**src/rtl/insn_seq_ctrl.sv**
```systemverilog
// rtl/insn_seq_ctrl.sv - instruction-fetch sequencer: sequential fetch, jump redirect with flush, halt/resume
//
// Ports:
//   clk            clock, rising edge
//   rst            asynchronous active-low reset
//   stall_i        fetcher cannot accept an address this cycle (holds the increment in RUN only)
//   jump_valid_i   taken jump pulse from execute
//   jump_abs_i     1 = absolute target (JA), 0 = pc-relative (J)
//   jump_pc_i      address of the jump instruction
//   jump_imm_i     absolute target, or signed offset for J
//   halt_i         HLT reached execute, pulse
//   resume_i       leave HALT
//   addr_o         registered fetch address
//   fetch_valid_o  addr_o is a real fetch request
//   flush_o        kill in-flight decode/execute contents
//   halted_o       controller is in HALT
module insn_seq_ctrl #(
    parameter int                ADDR_W       = 16,
    parameter logic [ADDR_W-1:0] RESET_ADDR   = '0,
    parameter int                FLUSH_CYCLES = 2
) (
    input  logic              clk,
    input  logic              rst,
    input  logic              stall_i,
    input  logic              jump_valid_i,
    input  logic              jump_abs_i,
    input  logic [ADDR_W-1:0] jump_pc_i,
    input  logic [ADDR_W-1:0] jump_imm_i,
    input  logic              halt_i,
    input  logic              resume_i,
    output logic [ADDR_W-1:0] addr_o,
    output logic              fetch_valid_o,
    output logic              flush_o,
    output logic              halted_o
);

    typedef enum logic [1:0] {
        ST_RUN   = 2'd0,
        ST_FLUSH = 2'd1,
        ST_HALT  = 2'd2
    } state_t;

    // Counter holds the number of FLUSH cycles still to go after the current one.
    localparam logic [3:0] FLUSH_LOAD = 4'(FLUSH_CYCLES - 1);
    localparam logic [ADDR_W-1:0] ADDR_ONE = {{(ADDR_W-1){1'b0}}, 1'b1};

    state_t            state, state_nx;
    logic [3:0]        cnt, cnt_nx;
    logic [ADDR_W-1:0] addr_nx;
    logic [ADDR_W-1:0] target;

    // Relative add wraps naturally at ADDR_W bits; a negative offset is just its two's complement.
    assign target = jump_abs_i ? jump_imm_i : (jump_pc_i + jump_imm_i);

    always_comb begin
        state_nx = state;
        cnt_nx   = cnt;
        addr_nx  = addr_o;
        unique case (state)
            ST_RUN, ST_FLUSH: begin
                if (halt_i) begin
                    // Halt wins over a same-cycle jump; the address freezes where it is.
                    state_nx = ST_HALT;
                end else if (jump_valid_i) begin
                    state_nx = ST_FLUSH;
                    addr_nx  = target;
                    cnt_nx   = FLUSH_LOAD;
                end else if (state == ST_RUN) begin
                    if (!stall_i) begin
                        addr_nx = addr_o + ADDR_ONE;
                    end
                end else if (cnt == 4'd0) begin
                    // Leave FLUSH without incrementing so the target itself is fetched first.
                    state_nx = ST_RUN;
                end else begin
                    cnt_nx = cnt - 4'd1;
                end
            end
            ST_HALT: begin
                if (resume_i) begin
                    state_nx = ST_RUN;
                end
            end
            default: begin
                state_nx = ST_RUN;
                cnt_nx   = 4'd0;
            end
        endcase
    end

    always_ff @(posedge clk or negedge rst) begin
        if (!rst) begin
            state         <= ST_RUN;
            cnt           <= 4'd0;
            addr_o        <= RESET_ADDR;
            fetch_valid_o <= 1'b1;
            flush_o       <= 1'b0;
            halted_o      <= 1'b0;
        end else begin
            state         <= state_nx;
            cnt           <= cnt_nx;
            addr_o        <= addr_nx;
            fetch_valid_o <= (state_nx == ST_RUN);
            flush_o       <= (state_nx == ST_FLUSH);
            halted_o      <= (state_nx == ST_HALT);
        end
    end

endmodule

```
**config.mk**
```make
export PLATFORM = ihp-sg13g2
export DESIGN_NAME = insn_seq_ctrl
export DESIGN_NICKNAME = d
export VERILOG_FILES = /design/src/rtl/insn_seq_ctrl.sv
export SDC_FILE = /design/constraint.sdc
export NUM_CORES = 1
export LEC_CHECK = 0
export ABC_AREA = 1
export BUFFER_PORTS_ARGS = -buffer_cell sg13g2_buf_2
export CORE_AREA = 30 30 141 144
export DETAILED_ROUTE_END_ITERATION = 8
export DIE_AREA = 0 0 171 174
export SYNTH_ARGS = -nofsm -noshare
export SYNTH_HDL_FRONTEND = slang
export SYNTH_SLANG_ARGS = --single-unit
```
**constraint.sdc**
```tcl
create_clock -name clk -period 2 [get_ports clk]
set_clock_uncertainty 0.2 [all_clocks]
set_input_delay 0.2 -clock clk [delete_from_list [all_inputs] [get_ports clk]]
set_output_delay 0.2 -clock clk [all_outputs]
set_load 0.01 [all_outputs]
```
# --- Word level (Yosys, flattened, before mapping) ---
# Cells that the tools add are included.
totals:
  register_bits: 25
  wordCells: 41
op_classes:
  n_addsub: 3
  n_eq_ne: 8
  n_mux: 15
  n_bitwise: 2
  n_reduce_logical: 7
op_table:
  columns: ["cell", "count"]
  rows:
  - ["16-bit two-way mux", 4]
  - ["16-bit by 1-bit adder with 16-bit output (second input constant)", 1]
  - ["16-bit adder", 1]
  - ["4-bit two-way mux", 4]
  - ["2-bit two-way mux", 5]
  - ["4-bit one-hot mux with 2 select lines", 1]
  - ["4-bit AND reduction", 2]
  - ["3-bit inequality test (second input constant)", 2]
  - ["2-bit by 1-bit == test with 1-bit output (second input constant)", 2]
  - ["2-bit == test (second input constant)", 2]
  - ["2-bit logical NOT", 2]
  - ["4-bit logical NOT", 1]
  - ["2-bit one-hot mux with 2 select lines", 1]
  - ["4-bit by 1-bit subtractor with 4-bit output (second input constant)", 1]
  - ["2-bit by 1-bit inequality test with 1-bit output (second input constant)", 1]
  - ["2-bit inequality test (second input constant)", 1]
  - ["1-bit NOT", 2]
  - ["2-bit nonzero test", 1]
  - ["2-bit OR reduction", 1]

# --- Logic depth before layout (Yosys ltp) ---
# Gate-level depths: netlist (run 1).
logic_depth:
  depth_word: 7
  depth_mapped: 22

# --- Worst setup path after synthesis (run 1) ---
# Ideal clock, no wire load.
synth_timing:
  kind: "input port to flip-flop"
  from: "input port jump_pc_i[0]"
  to: "register addr_o[15]"
  arrival_ns: 1.573
  required_ns: 1.679
  setup_slack_ns: 0.106
  path_stages: 22
  path_cell_list: "nand2_2 o21ai_1 nand2_1 nand2_2 nand2_2 nand3_1 nand3_1 nand2_1 nand3_1 nand2_1 nand3_1 nand2_1 nand3_1 nand2_1 nand3_1 nand2_2 nand3_1 nand2_2 nor3_2 nor2b_2 nand2_2 a21oi_2"
synth_between:
  elab_chain_cells: 3
synth_rtl:
  columns: ["element", "line_no", "source"]
  rows:
  - ["from (decl)", "27", "input logic [ADDR_W-1:0] jump_pc_i,"]
  - ["16-bit adder", "53", "assign target = jump_abs_i ? jump_imm_i : (jump_pc_i + jump_imm_i);"]
  - ["16-bit two-way mux", "53", null]
  - ["16-bit two-way mux", "64", "end else if (jump_valid_i) begin"]
  - ["to (signal assigned)", "102", "addr_o <= addr_nx;"]
  - ["to (decl)", "31", "output logic [ADDR_W-1:0] addr_o,"]
# Every way passes these cells.
# A chain may end at the register's enable or synchronous reset.

# --- Final worst setup path (run 1) ---
layout_timing:
  from: "register addr_o[0]"
  to: "register addr_o[15]"
layout_between:
  elab_chain_cells: 4
layout_rtl:
  columns: ["element", "line_no", "source"]
  rows:
  - ["16-bit by 1-bit adder with 16-bit output", "70", "addr_nx = addr_o + ADDR_ONE;"]
  - ["16-bit two-way mux", "69", "if (!stall_i) begin"]
  - ["16-bit two-way mux", "68", "end else if (state == ST_RUN) begin"]
  - ["16-bit two-way mux", "64", null]
# Every way passes these cells. The select of a mux whose other input is x is not followed.

==> out/summary.txt, run 1 <==
status = completed
R2R Path Start = addr_o[0]
Mapped Cells = 319
Max-cap violations = 0
die footprint = 29800 sq um
CTS H-tree lvls = 2
final setup violating endpoints = 0
CTS sink cnt = 23
slowest cell on the critical path = dfrbpq_1
routed vias = 2207
final worst-path cycle share = 0.979
commonest register cell after synthesis = dfrbpq_1
Slew Limit Fails = 0
crit path max fanout = 3
Pwr per Cell Area = 410 nW/um^2
core area = 12500 sq um
cell mode on critical path = nor2_2
gr usage total = 0.0375
Critical Path RT = 1.88 ns
Reg2Reg Setup Slack = 0.04 ns
DRT Wirelength = 8.59 mm
routability congestion estimate = 0.506
Final Hold Viols = 0
Die W = 171 microns
Core Rows = 30
pin count of the biggest net entering global routing = 9
Hold-fix buffers, CTS = 0
initial drt markers = 66
count leader, synth = inv_1
Worst-Skew Late Latency = 0.19 ns
FF+latch count, synth = 23
Worst EP arrival = 1.83 ns
Least-Margin Pin Slew = 0.251 ns
Critical Path Sink = addr_o[15]
syn avg cell area = 11.3 sq um
max-fanout violation count = 0
Synth Net Count = 358
final setup TNS = 0 ns
tap cells = 0
antenna violations before repair = 0
vias in the first global route = 2181
GRT overflow = 0
DR WL/cell = 21.0 microns
synth cell count leaders = 54 x inv_1, 50 x nand2_1, 38 x a21oi_1
RSZ-0062 raised after global routing = true
share of Yosys cell area claimed by the top area cell type = 0.313
Routed Antenna Nets = 0
DRC violations left = 0
I/O Buffers = 57
synth unique cells = 24
VDD IR-drop max = 3680 uV
area delta synth->final = 24.7%
nets = 448
minimum clock period = 1.96 ns
share of layout cells above drive strength 1 = 0.218
worst min path class = in2async
final core utilization = 0.359
Die Y = 174 microns
CTS Buffer Depth = 2
CTS Buf Count = 5
first-pass GRT wire length = 12.8 mm
final setup margin = 0.0429 ns
Synth area leader = dfrbpq_1
R2R cell count = 17
CP Launch Type = flop
Pre-antenna DRT Iters = 4
# IOs = 58
final non-filler cell total = 408
Final Cell Area = 4490 sq um
P_leak = 508 nW
critical path startpoint = addr_o[0]
max incr delay on CP = 0.21 ns
Worst R2R End = addr_o[15]
overall power = 1.84 mW
top cells by area, synth = dfrbpq_1 31%, nand2_1 10%, a21oi_1 9.6%
Placed Cells = 398
Crit Path Class = reg2reg
ANT cells = 0
Cell Area, Synth = 3610 sq um
normalized max-slew margin = 0.900
Yosys warning total = 1
placed cell areas = 4280 sq um
cells along the critical path = nand2_2 -> nor2_2 -> inv_1 -> nor3_2 -> nand2_1 -> nor2_2 -> nand2_2 -> nor2_2 -> nand2_2 -> nor2_2 -> nand2_2 -> nor2_2 -> nand2_1 -> nor2b_2 -> xor2_1 -> a21oi_1 -> a21oi_2
Root Buffer = buf_4
hold_ws = 0.0196 ns
DR vias/cell = 5.41
CTS clk-pin slew, worst paths = 0.05 ns
pre-CTS setup slack = -0.172 ns
Seq/Total Area, Yosys = 0.313
Final HPWL DP = 7.25 mm
Critical Path End Type = flop
Initial Util = 0.288
TritonCTS clock tree = built
Fmax = 0.511 GHz
-- repair_timing --
action / CTS / global route
gates resized for setup: 0 / 11
endpoints found under the setup margin: 0 / 4
setup buffers: 0 / 4
-- worst max-delay path, delay by kind of cell (launching register included) --
family                    cells  cell delay (ns)
DFF                           1             0.21
xor gates and xnor gates      1             0.12
buffers and inverters         1             0.07
AOI/OAI and AO/OA             2             0.15
and+or+nand+nor              13             1.10
-- power by group --
group	switching, mW	total (mW)	internal [mW]
Clock	0.0989	0.193	0.0937
Sequential	0.0966	0.973	0.876
Combinational	0.373	0.676	0.304
Total	0.568	1.84	1.27
-- layout by cell type, fill, tap and decap left out, drive strengths merged, types with 13 or more instances in the layout --
master | Yosys | routed
inv | 55 | 56
nand2 | 59 | 59
buf | 9 | 97
o21ai | 24 | 24
nand2b | 13 | 13
dfrbpq | 23 | 23
a21oi | 40 | 40
nor2 | 34 | 34
nand3 | 13 | 13
-- layout make-up --
| cell class | instances | area (sq um) |
|---|---|---|
| Multi-Input combinational cell | 232 | 2140 |
| Inverter | 55 | 301 |
| Sequential cell | 23 | 1130 |
| Timing Repair Buffer | 92 | 853 |
| Fill cell | 893 | 8030 |
| Clock inverter | 1 | 5.44 |
| Clock buffer | 5 | 72.6 |
-- cell families after synthesis --
| group | synth area share |
|---|---|
| DFF | 0.313 |
| AOI/OAI and AO/OA | 0.207 |
| xor gates and xnor gates | 0.0483 |
| buffers and inverters | 0.102 |
| and+or+nand+nor | 0.330 |
-- routing by layer --
| layer | global-route usage | up-vias | wire [microns] |
|---|---|---|---|
| Metal1 | - | 1224 | - |
| Metal2 | 0.0870 | 961 | 4670 |
| Metal3 | 0.0650 | 22 | 3860 |
| Metal4 | 0 | 0 | 63 |
| Metal5 | 0 | - | 0 |
-- state kept, by name, summed over array words and instances (netlist names) --
name           count
addr_o            16
cnt                4
fetch_valid_o      1
flush_o            1
halted_o           1
-- worst min path at each step --
| stage | startpoint | endpoint | slack, ns |
|---|---|---|---|
| final | rst | flush_o | 0.02 |
| after global routing | rst | flush_o | 0.008 |
| after global placement | cnt[3] | cnt[3] | 0.08 |
| after detailed placement | cnt[3] | cnt[3] | 0.09 |
| after CTS | rst | flush_o | 0.01 |
| after floorplan | cnt[3] | cnt[3] | 0.06 |
Power figures use the tool's default switching activity.
==> inputs of run 2 (changes only) <==
--- a/config.mk
+++ b/config.mk
@@ -7,9 +7,11 @@
 export LEC_CHECK = 0
 export ABC_AREA = 1
 export BUFFER_PORTS_ARGS = -buffer_cell sg13g2_buf_2
-export CORE_AREA = 30 30 141 144
+export CORE_AREA = 30 30 116 119
 export DETAILED_ROUTE_END_ITERATION = 8
-export DIE_AREA = 0 0 171 174
+export DIE_AREA = 0 0 146 149
+export PLACE_DENSITY = 0.78
+export SKIP_LAST_GASP = 1
 export SYNTH_ARGS = -nofsm -noshare
 export SYNTH_HDL_FRONTEND = slang
 export SYNTH_SLANG_ARGS = --single-unit
==> constraint.sdc (replaced) <==
create_clock -name clk -period 1.8 [get_ports clk]
set_clock_uncertainty 0.2 [all_clocks]
set_input_delay 0.18 -clock clk [delete_from_list [all_inputs] [get_ports clk]]
set_output_delay 0.18 -clock clk [all_outputs]
set_load 0.01 [all_outputs]
==> out/summary.txt, run 2 (synthesis gave the netlist of run 1 again) <==
final setup TNS = -0.178 ns (-0.178 ns)
antenna violations before repair = 0 (unchanged)
Root Buffer = buf_4
Critical Path End Type = flop
Worst-Skew Late Latency = 0.19 ns (about the same)
CTS Buf Count = 5 (unchanged)
CTS clk-pin slew, worst paths = 0.05 ns (about the same)
Final HPWL DP = 7.03 mm (-3.1%)
nets = 478 (+6.7%)
Die Y = 149 microns (-14%)
RSZ-0062 raised after global routing = true
register share of total power = 0.512 (-0.016)
vias in the first global route = 2260 (+3.6%)
Slew Limit Fails = 0 (unchanged)
final non-filler cell total = 438 (+7.4%)
placed cell areas = 4400 sq um (+2.8%)
Critical Path RT = 1.68 ns (-0.20 ns)
CTS sink cnt = 23 (unchanged)
final setup margin = -0.0831 ns (-0.126 ns)
Most flops, register = addr_o
Sw Share = 0.311 (+0.00268)
Max-cap violations = 0 (unchanged)
Logic pwr share = 0.385 (+0.018)
tap cells = 0 (unchanged)
routability congestion estimate = 0.511 (+0.87%)
routed vias = 2314 (+4.8%)
DRT Wirelength = 8.46 mm (-1.4%)
final setup violating endpoints = 3 (+3)
pin count of the biggest net entering global routing = 9 (unchanged)
DR WL/cell = 19.3 microns (-8.2%)
most frequent cells in the layout = 64 x buf_1, 55 x inv_1, 53 x buf_2
Reg2Reg Setup Slack = -0.03 ns (-0.07 ns)
Pre-antenna DRT Iters = 4 (unchanged)
cell-internal power = 1.45 mW (+14%)
ANT cells = 0 (unchanged)
pre-CTS setup slack = -0.334 ns (-0.162 ns)
Final Cell Area = 4720 sq um (+5.1%)
Initial Util = 0.485 (+0.197)
Fmax = 0.531 GHz
area delta synth->final = 31.0%
Sw Pwr = 653 uW (+15%)
Clock Power Share = 0.103 (-0.002)
Hold-fix buffers, CTS = 0 (unchanged)
Pwr per Cell Area = 445 nW/um^2 (+8.5%)
gr usage total = 0.0531 (+0.0155)
violated checks = negative setup slack
max-fanout violation count = 0 (unchanged)
initial drt markers = 148 (+120%)
CTS Buffer Depth = 2 (unchanged)
worst min path class = in2reg
VDD IR-drop max = 5020 uV (+36%)
DRC violations left = 0 (unchanged)
die footprint = 21800 sq um (-27%)
Routed Antenna Nets = 0 (unchanged)
P_leak = 193 nW (-62%)
Crit Path Class = in2reg
first-pass GRT wire length = 13.4 mm (+4.8%)
Placed Cells = 413 (+3.8%)
core area = 7430 sq um (-41%)
Largest regs = addr_o x16, cnt x4
DR vias/cell = 5.28 (-2.3%)
crit path max fanout = 2 (-1)
normalized max-slew margin = 0.907 (+0.00748)
status = finished with violations
CP Launch Type = input port
hold_ws = 0.0156 ns (-0.00392 ns)
Worst EP arrival = 1.76 ns (-0.07 ns)
Final Hold Viols = 0 (unchanged)
final core utilization = 0.636 (+0.277)
commonest non-fill, non-tap cell in the layout = buf_1
I/O Buffers = 57 (unchanged)
Least-Margin Pin Slew = 0.232 ns (-0.0188 ns)
GRT overflow = 0 (unchanged)
Die W = 146 microns (-15%)
Core Rows = 23 (-23%)
# IOs = 58 (unchanged)
flip-flop count of the largest register after layout = 16 (unchanged)
share of layout cells above drive strength 1 = 0.205 (-0.0127)
TritonCTS clock tree = built
minimum clock period = 1.88 ns
CTS H-tree lvls = 2 (unchanged)
overall power = 2.10 mW (+14%)
final worst-path cycle share = 1.05
## run 2: final timing paths
| path | depth (start not counted) | endpoint | from |
|---|---|---|---|
| min in group asynchronous | 1 | cnt[1] | rst |
| max in group asynchronous | 2 | addr_o[7] | rst |
| hold / removal | 4 | flush_o | halt_i |
| setup / recovery | 23 | addr_o[15] | jump_pc_i[0] |
| hold reg to reg | 1 | cnt[3] | cnt[3] |
| setup reg to reg | 17 | addr_o[15] | addr_o[2] |
## run 2: repair_timing
| action | 4_1_cts | 5_1_grt |
|---|---|---|
| setup endpoints to repair | 4 | 8 |
| hold endpoints to repair | 0 | 0 |
| resized for setup | 5 | 6 |
| pin swaps | 2 | 8 |
| setup buffers | 25 | 3 |
## run 2: routing by layer
layer,GRT usage,up-vias,wire length (microns)
Metal1,-,1282,-
Metal2,0.146,975,4910
Metal3,0.0753,53,3330
Metal4,0,4,211
Metal5,0,-,10
## run 2: power groups by stage
| stage | Combinational (mW) | Clock (mW) | Sequential, mW |
|---|---|---|---|
| 6_report | 0.809 | 0.216 | 1.08 |
| 5_1_grt | 0.915 | 0.237 | 1.09 |
| 4_1_cts | 0.816 | 0.223 | 1.08 |
| 3_5_place_dp | 0.784 | 0 | 1.08 |
| 3_3_place_gp | 0.760 | 0 | 1.07 |
| 2_1_floorplan | 0.414 | 0 | 1.10 |
## run 2: layout make-up
| type | instances | area (sq um) |
|---|---|---|
| clock buffers | 5 | 72.6 |
| inverters | 55 | 301 |
| multi-input cells | 232 | 2140 |
| fillers | 425 | 2710 |
| clock inverters | 1 | 5.44 |
| repair buffers | 122 | 1080 |
| flip-flops and latches | 23 | 1130 |
## run 2: critical path, stage by stage
cell and delay, ns:
buf_16 0.05, nand2_2 0.05, o21ai_1 0.11, nand2_1 0.09
nand2_2 0.05, nand2_2 0.05, nand3_1 0.05, nand3_1 0.14
nand2_2 0.06, nand3_1 0.11, nand2_2 0.05, nand3_1 0.09
nand2_1 0.06, nand3_1 0.08, nand2_1 0.06, nand3_1 0.11
nand2_2 0.06, nand3_1 0.08, nand2_2 0.05, nor3_2 0.04
nor2b_2 0.05, nand2_2 0.05, a21oi_2 0.05
==> inputs of run 3 (changes only) <==
--- a/config.mk
+++ b/config.mk
@@ -5,12 +5,11 @@
 export SDC_FILE = /design/constraint.sdc
 export NUM_CORES = 1
 export LEC_CHECK = 0
-export ABC_AREA = 1
 export BUFFER_PORTS_ARGS = -buffer_cell sg13g2_buf_2
-export CORE_AREA = 30 30 116 119
+export CORE_AREA = 30 30 120 123
 export DETAILED_ROUTE_END_ITERATION = 8
-export DIE_AREA = 0 0 146 149
-export PLACE_DENSITY = 0.78
+export DIE_AREA = 0 0 150 153
+export PLACE_DENSITY = 0.76
 export SKIP_LAST_GASP = 1
 export SYNTH_ARGS = -nofsm -noshare
 export SYNTH_HDL_FRONTEND = slang
==> out/summary.txt, run 3 <==
violated checks = negative setup slack
Mapped Cells = 302 (-5.3%)
CTS clk-pin slew, worst paths = 0.04 ns (about the same)
Pre-antenna DRT Iters = 4 (unchanged)
die footprint = 23000 sq um (+5.5%)
R2R cell count = 9 (-8)
final setup margin = -0.0445 ns (+0.0387 ns)
vias in the first global route = 2353 (+4.1%)
antenna violations before repair = 0 (unchanged)
Worst EP arrival = 1.73 ns (-0.03 ns)
crit path max fanout = 6 (+4)
top cells by area, synth = dfrbpq_1 29%, nor2_1 8.2%, o21ai_1 8.2%
RSZ-0062 raised after global routing = true
R2R Path Start = addr_o[2]
post-synthesis compound-gate area fraction = 0.236 (+0.0288)
Worst R2R End = addr_o[14]
pin count of the biggest net entering global routing = 9 (unchanged)
Die W = 150 microns (+2.7%)
normalized max-slew margin = 0.887 (-0.0206)
P_leak = 224 nW (+16%)
Root Buffer = buf_4
initial drt markers = 130 (-12%)
synth unique cells = 27 (+13%)
Synth Net Count = 341 (-4.7%)
pre-CTS setup slack = -0.293 ns (+0.0408 ns)
Most flops, register = addr_o
Final Hold Viols = 0 (unchanged)
CTS H-tree lvls = 2 (unchanged)
Seq/Total Area, Yosys = 0.291 (-0.0217)
most frequent cells in the layout = 59 x buf_2, 46 x buf_1, 44 x nor2_1
I/O Buffers = 57 (unchanged)
cell mode on critical path = a221oi_1
DR WL/cell = 22.1 microns (+15%)
TritonCTS clock tree = built
gr usage total = 0.0529 (-0.000169)
Critical Path End Type = flop
Final Cell Area = 4890 sq um (+3.6%)
Routed Antenna Nets = 0 (unchanged)
final non-filler cell total = 408 (-6.8%)
Worst-Skew Late Latency = 0.20 ns (about the same)
Initial Util = 0.476 (-0.00963)
cell family with most CP delay = compound AO/OA/AOI/OAI gates
Max-cap violations = 0 (unchanged)
post-synthesis xor/xnor area fraction = 0.0712 (+0.0229)
Cell Area, Synth = 3870 sq um (+7.4%)
syn avg cell area = 12.8 sq um (+13%)
nets = 448 (-6.3%)
core area = 8140 sq um (+9.6%)
worst min path class = in2async
crit path buf inv count = 3 (+2)
VDD IR-drop max = 2780 uV (-45%)
commonest non-fill, non-tap cell in the layout = buf_2
final setup TNS = -0.0770 ns (+0.101 ns)
Die Y = 153 microns (+2.7%)
final worst-path cycle share = 1.02 (-0.0215)
CP Launch Type = input port
Pwr per Cell Area = 357 nW/um^2 (-20%)
share of layout cells above drive strength 1 = 0.179 (-0.0266)
Simple-Gate Fraction of Synth Area = 0.307 (-0.0224)
Placed Cells = 395 (-4.4%)
max incr delay on CP = 0.20 ns (+0.06 ns)
routability congestion estimate = 0.511 (about the same)
CTS Buffer Depth = 2 (unchanged)
# IOs = 58 (unchanged)
DRT Wirelength = 9.03 mm (+6.7%)
GRT overflow = 0 (unchanged)
area delta synth->final = 26.3%
Fmax = 0.542 GHz (+2.1%)
Least-Margin Pin Slew = 0.284 ns (+0.0516 ns)
CTS Buf Count = 5 (unchanged)
final setup violating endpoints = 3 (unchanged)
cells along the critical path = buf_16 -> a21o_1 -> a221oi_1 -> o21ai_1 -> a221oi_1 -> buf_2 -> o21ai_1 -> buf_4 -> a221oi_1 -> or2_1 -> or3_1 -> and3_1
Yosys warning total = 1 (unchanged)
flip-flop count of the largest register after layout = 16 (unchanged)
commonest register cell after synthesis = dfrbpq_1
slowest cell on the critical path = a221oi_1
DRC violations left = 0 (unchanged)
Final HPWL DP = 7.50 mm (+6.7%)
# fillers = 476 (+12%)
Largest regs = addr_o x16, cnt x4
hold_ws = 0.0179 ns (+0.00231 ns)
synth cell count leaders = 44 x nor2_1, 35 x o21ai_1, 23 x dfrbpq_1
CTS sink cnt = 23 (unchanged)
multiplexer area fraction after synthesis = 0.0515 (+0.0515)
largest family of logic cells by synthesized area = simple AND/OR/NAND/NOR gates
FF+latch count, synth = 23 (unchanged)
routed vias = 2416 (+4.4%)
Reg2Reg Setup Slack = 0.05 ns (+0.08 ns)
placed cell areas = 4660 sq um (+5.8%)
count leader, synth = nor2_1
Crit Path Class = in2reg
tap cells = 0 (unchanged)
first-pass GRT wire length = 14.0 mm (+5.0%)
Critical Path RT = 1.68 ns (about the same)
share of Yosys cell area claimed by the top area cell type = 0.291 (-0.0217)
Synth area leader = dfrbpq_1
minimum clock period = 1.84 ns (-0.0387 ns)
status = finished with violations
Slew Limit Fails = 0 (unchanged)
Crit. path cell count = 12 (-48%)
max-fanout violation count = 0 (unchanged)
DR vias/cell = 5.92 (+12%)
ANT cells = 0 (unchanged)
Core Rows = 24 (+4.3%)
run 3: cell types whose count changed in the layout (fill, tap and decap cells not counted), moves of 13 or more:
cell,previous run,this run
nand2_1,46,17
nor2_1,28,44
nand2_2,13,0
inv_1,55,16
a21oi_1,37,20
buf_1,64,46
a221oi_1,0,17
run 3: worst reg2reg max path, delay by kind of cell, from the launching register on:
family,cells,stage delay (ns)
and+or+nand+nor,7,0.98
DFF,1,0.19
AOI/OAI and AO/OA,1,0.12
muxes,1,0.15
run 3: per-stage QoR:
step | power [mW] | utilization
after floorplan | 1.26 | -
after detailed placement | 1.52 | 0.572
after global routing | 1.85 | 0.601
after CTS | 1.75 | 0.596
final | 1.75 | 0.601
after global placement | 1.50 | 0.572
run 3: cell families (layout without fill, tap and decap cells):
family          Yosys count  count (layout)
compound gates           87              87
xor+xnor                 19              19
buf+inv                  26             132
flops                    23              23
mux                      11              11
simple gates            136             136
run 3: metal layers:
metal | up-vias | wire (microns) | global-route usage
Metal1 | 1315 | - | -
Metal2 | 1080 | 5090 | 0.135
Metal3 | 21 | 3850 | 0.0813
Metal4 | 0 | 92 | 0
Metal5 | - | 0 | 0
run 3: repair_timing:
item,4_1_cts,5_1_grt
hold buffers,2,0
endpoints found under the setup margin,5,9
pin swaps,6,12
resized for setup,2,6
setup buffers,5,0
hold endpoints to repair,2,0
run 3: worst max path at each step:
stage,from,to
3_5_place_dp,jump_pc_i[0],addr_o[12]
4_1_cts,jump_imm_i[0],addr_o[13]
5_1_grt,jump_imm_i[0],addr_o[13]
3_3_place_gp,jump_pc_i[0],addr_o[14]
2_1_floorplan,jump_pc_i[0],addr_o[13]
6_report,jump_imm_i[0],addr_o[14]
run 3: final cells by class:
cell class | count | area (sq um) | area share
Multi-Input combinational cell | 253 | 2600 | 0.531
Sequential cell | 23 | 1130 | 0.230
Timing Repair Buffer | 111 | 1010 | 0.206
Inverter | 15 | 81.6 | 0.0167
Clock buffer | 5 | 72.6 | 0.0148
Clock inverter | 1 | 5.44 | 0.00111
run 3: report_power, final:
group	total, mW	switching, mW	internal (mW)
clock network	0.215	0.110	0.104
registers	0.915	0.0625	0.853
logic	0.616	0.327	0.289
total	1.75	0.500	1.25
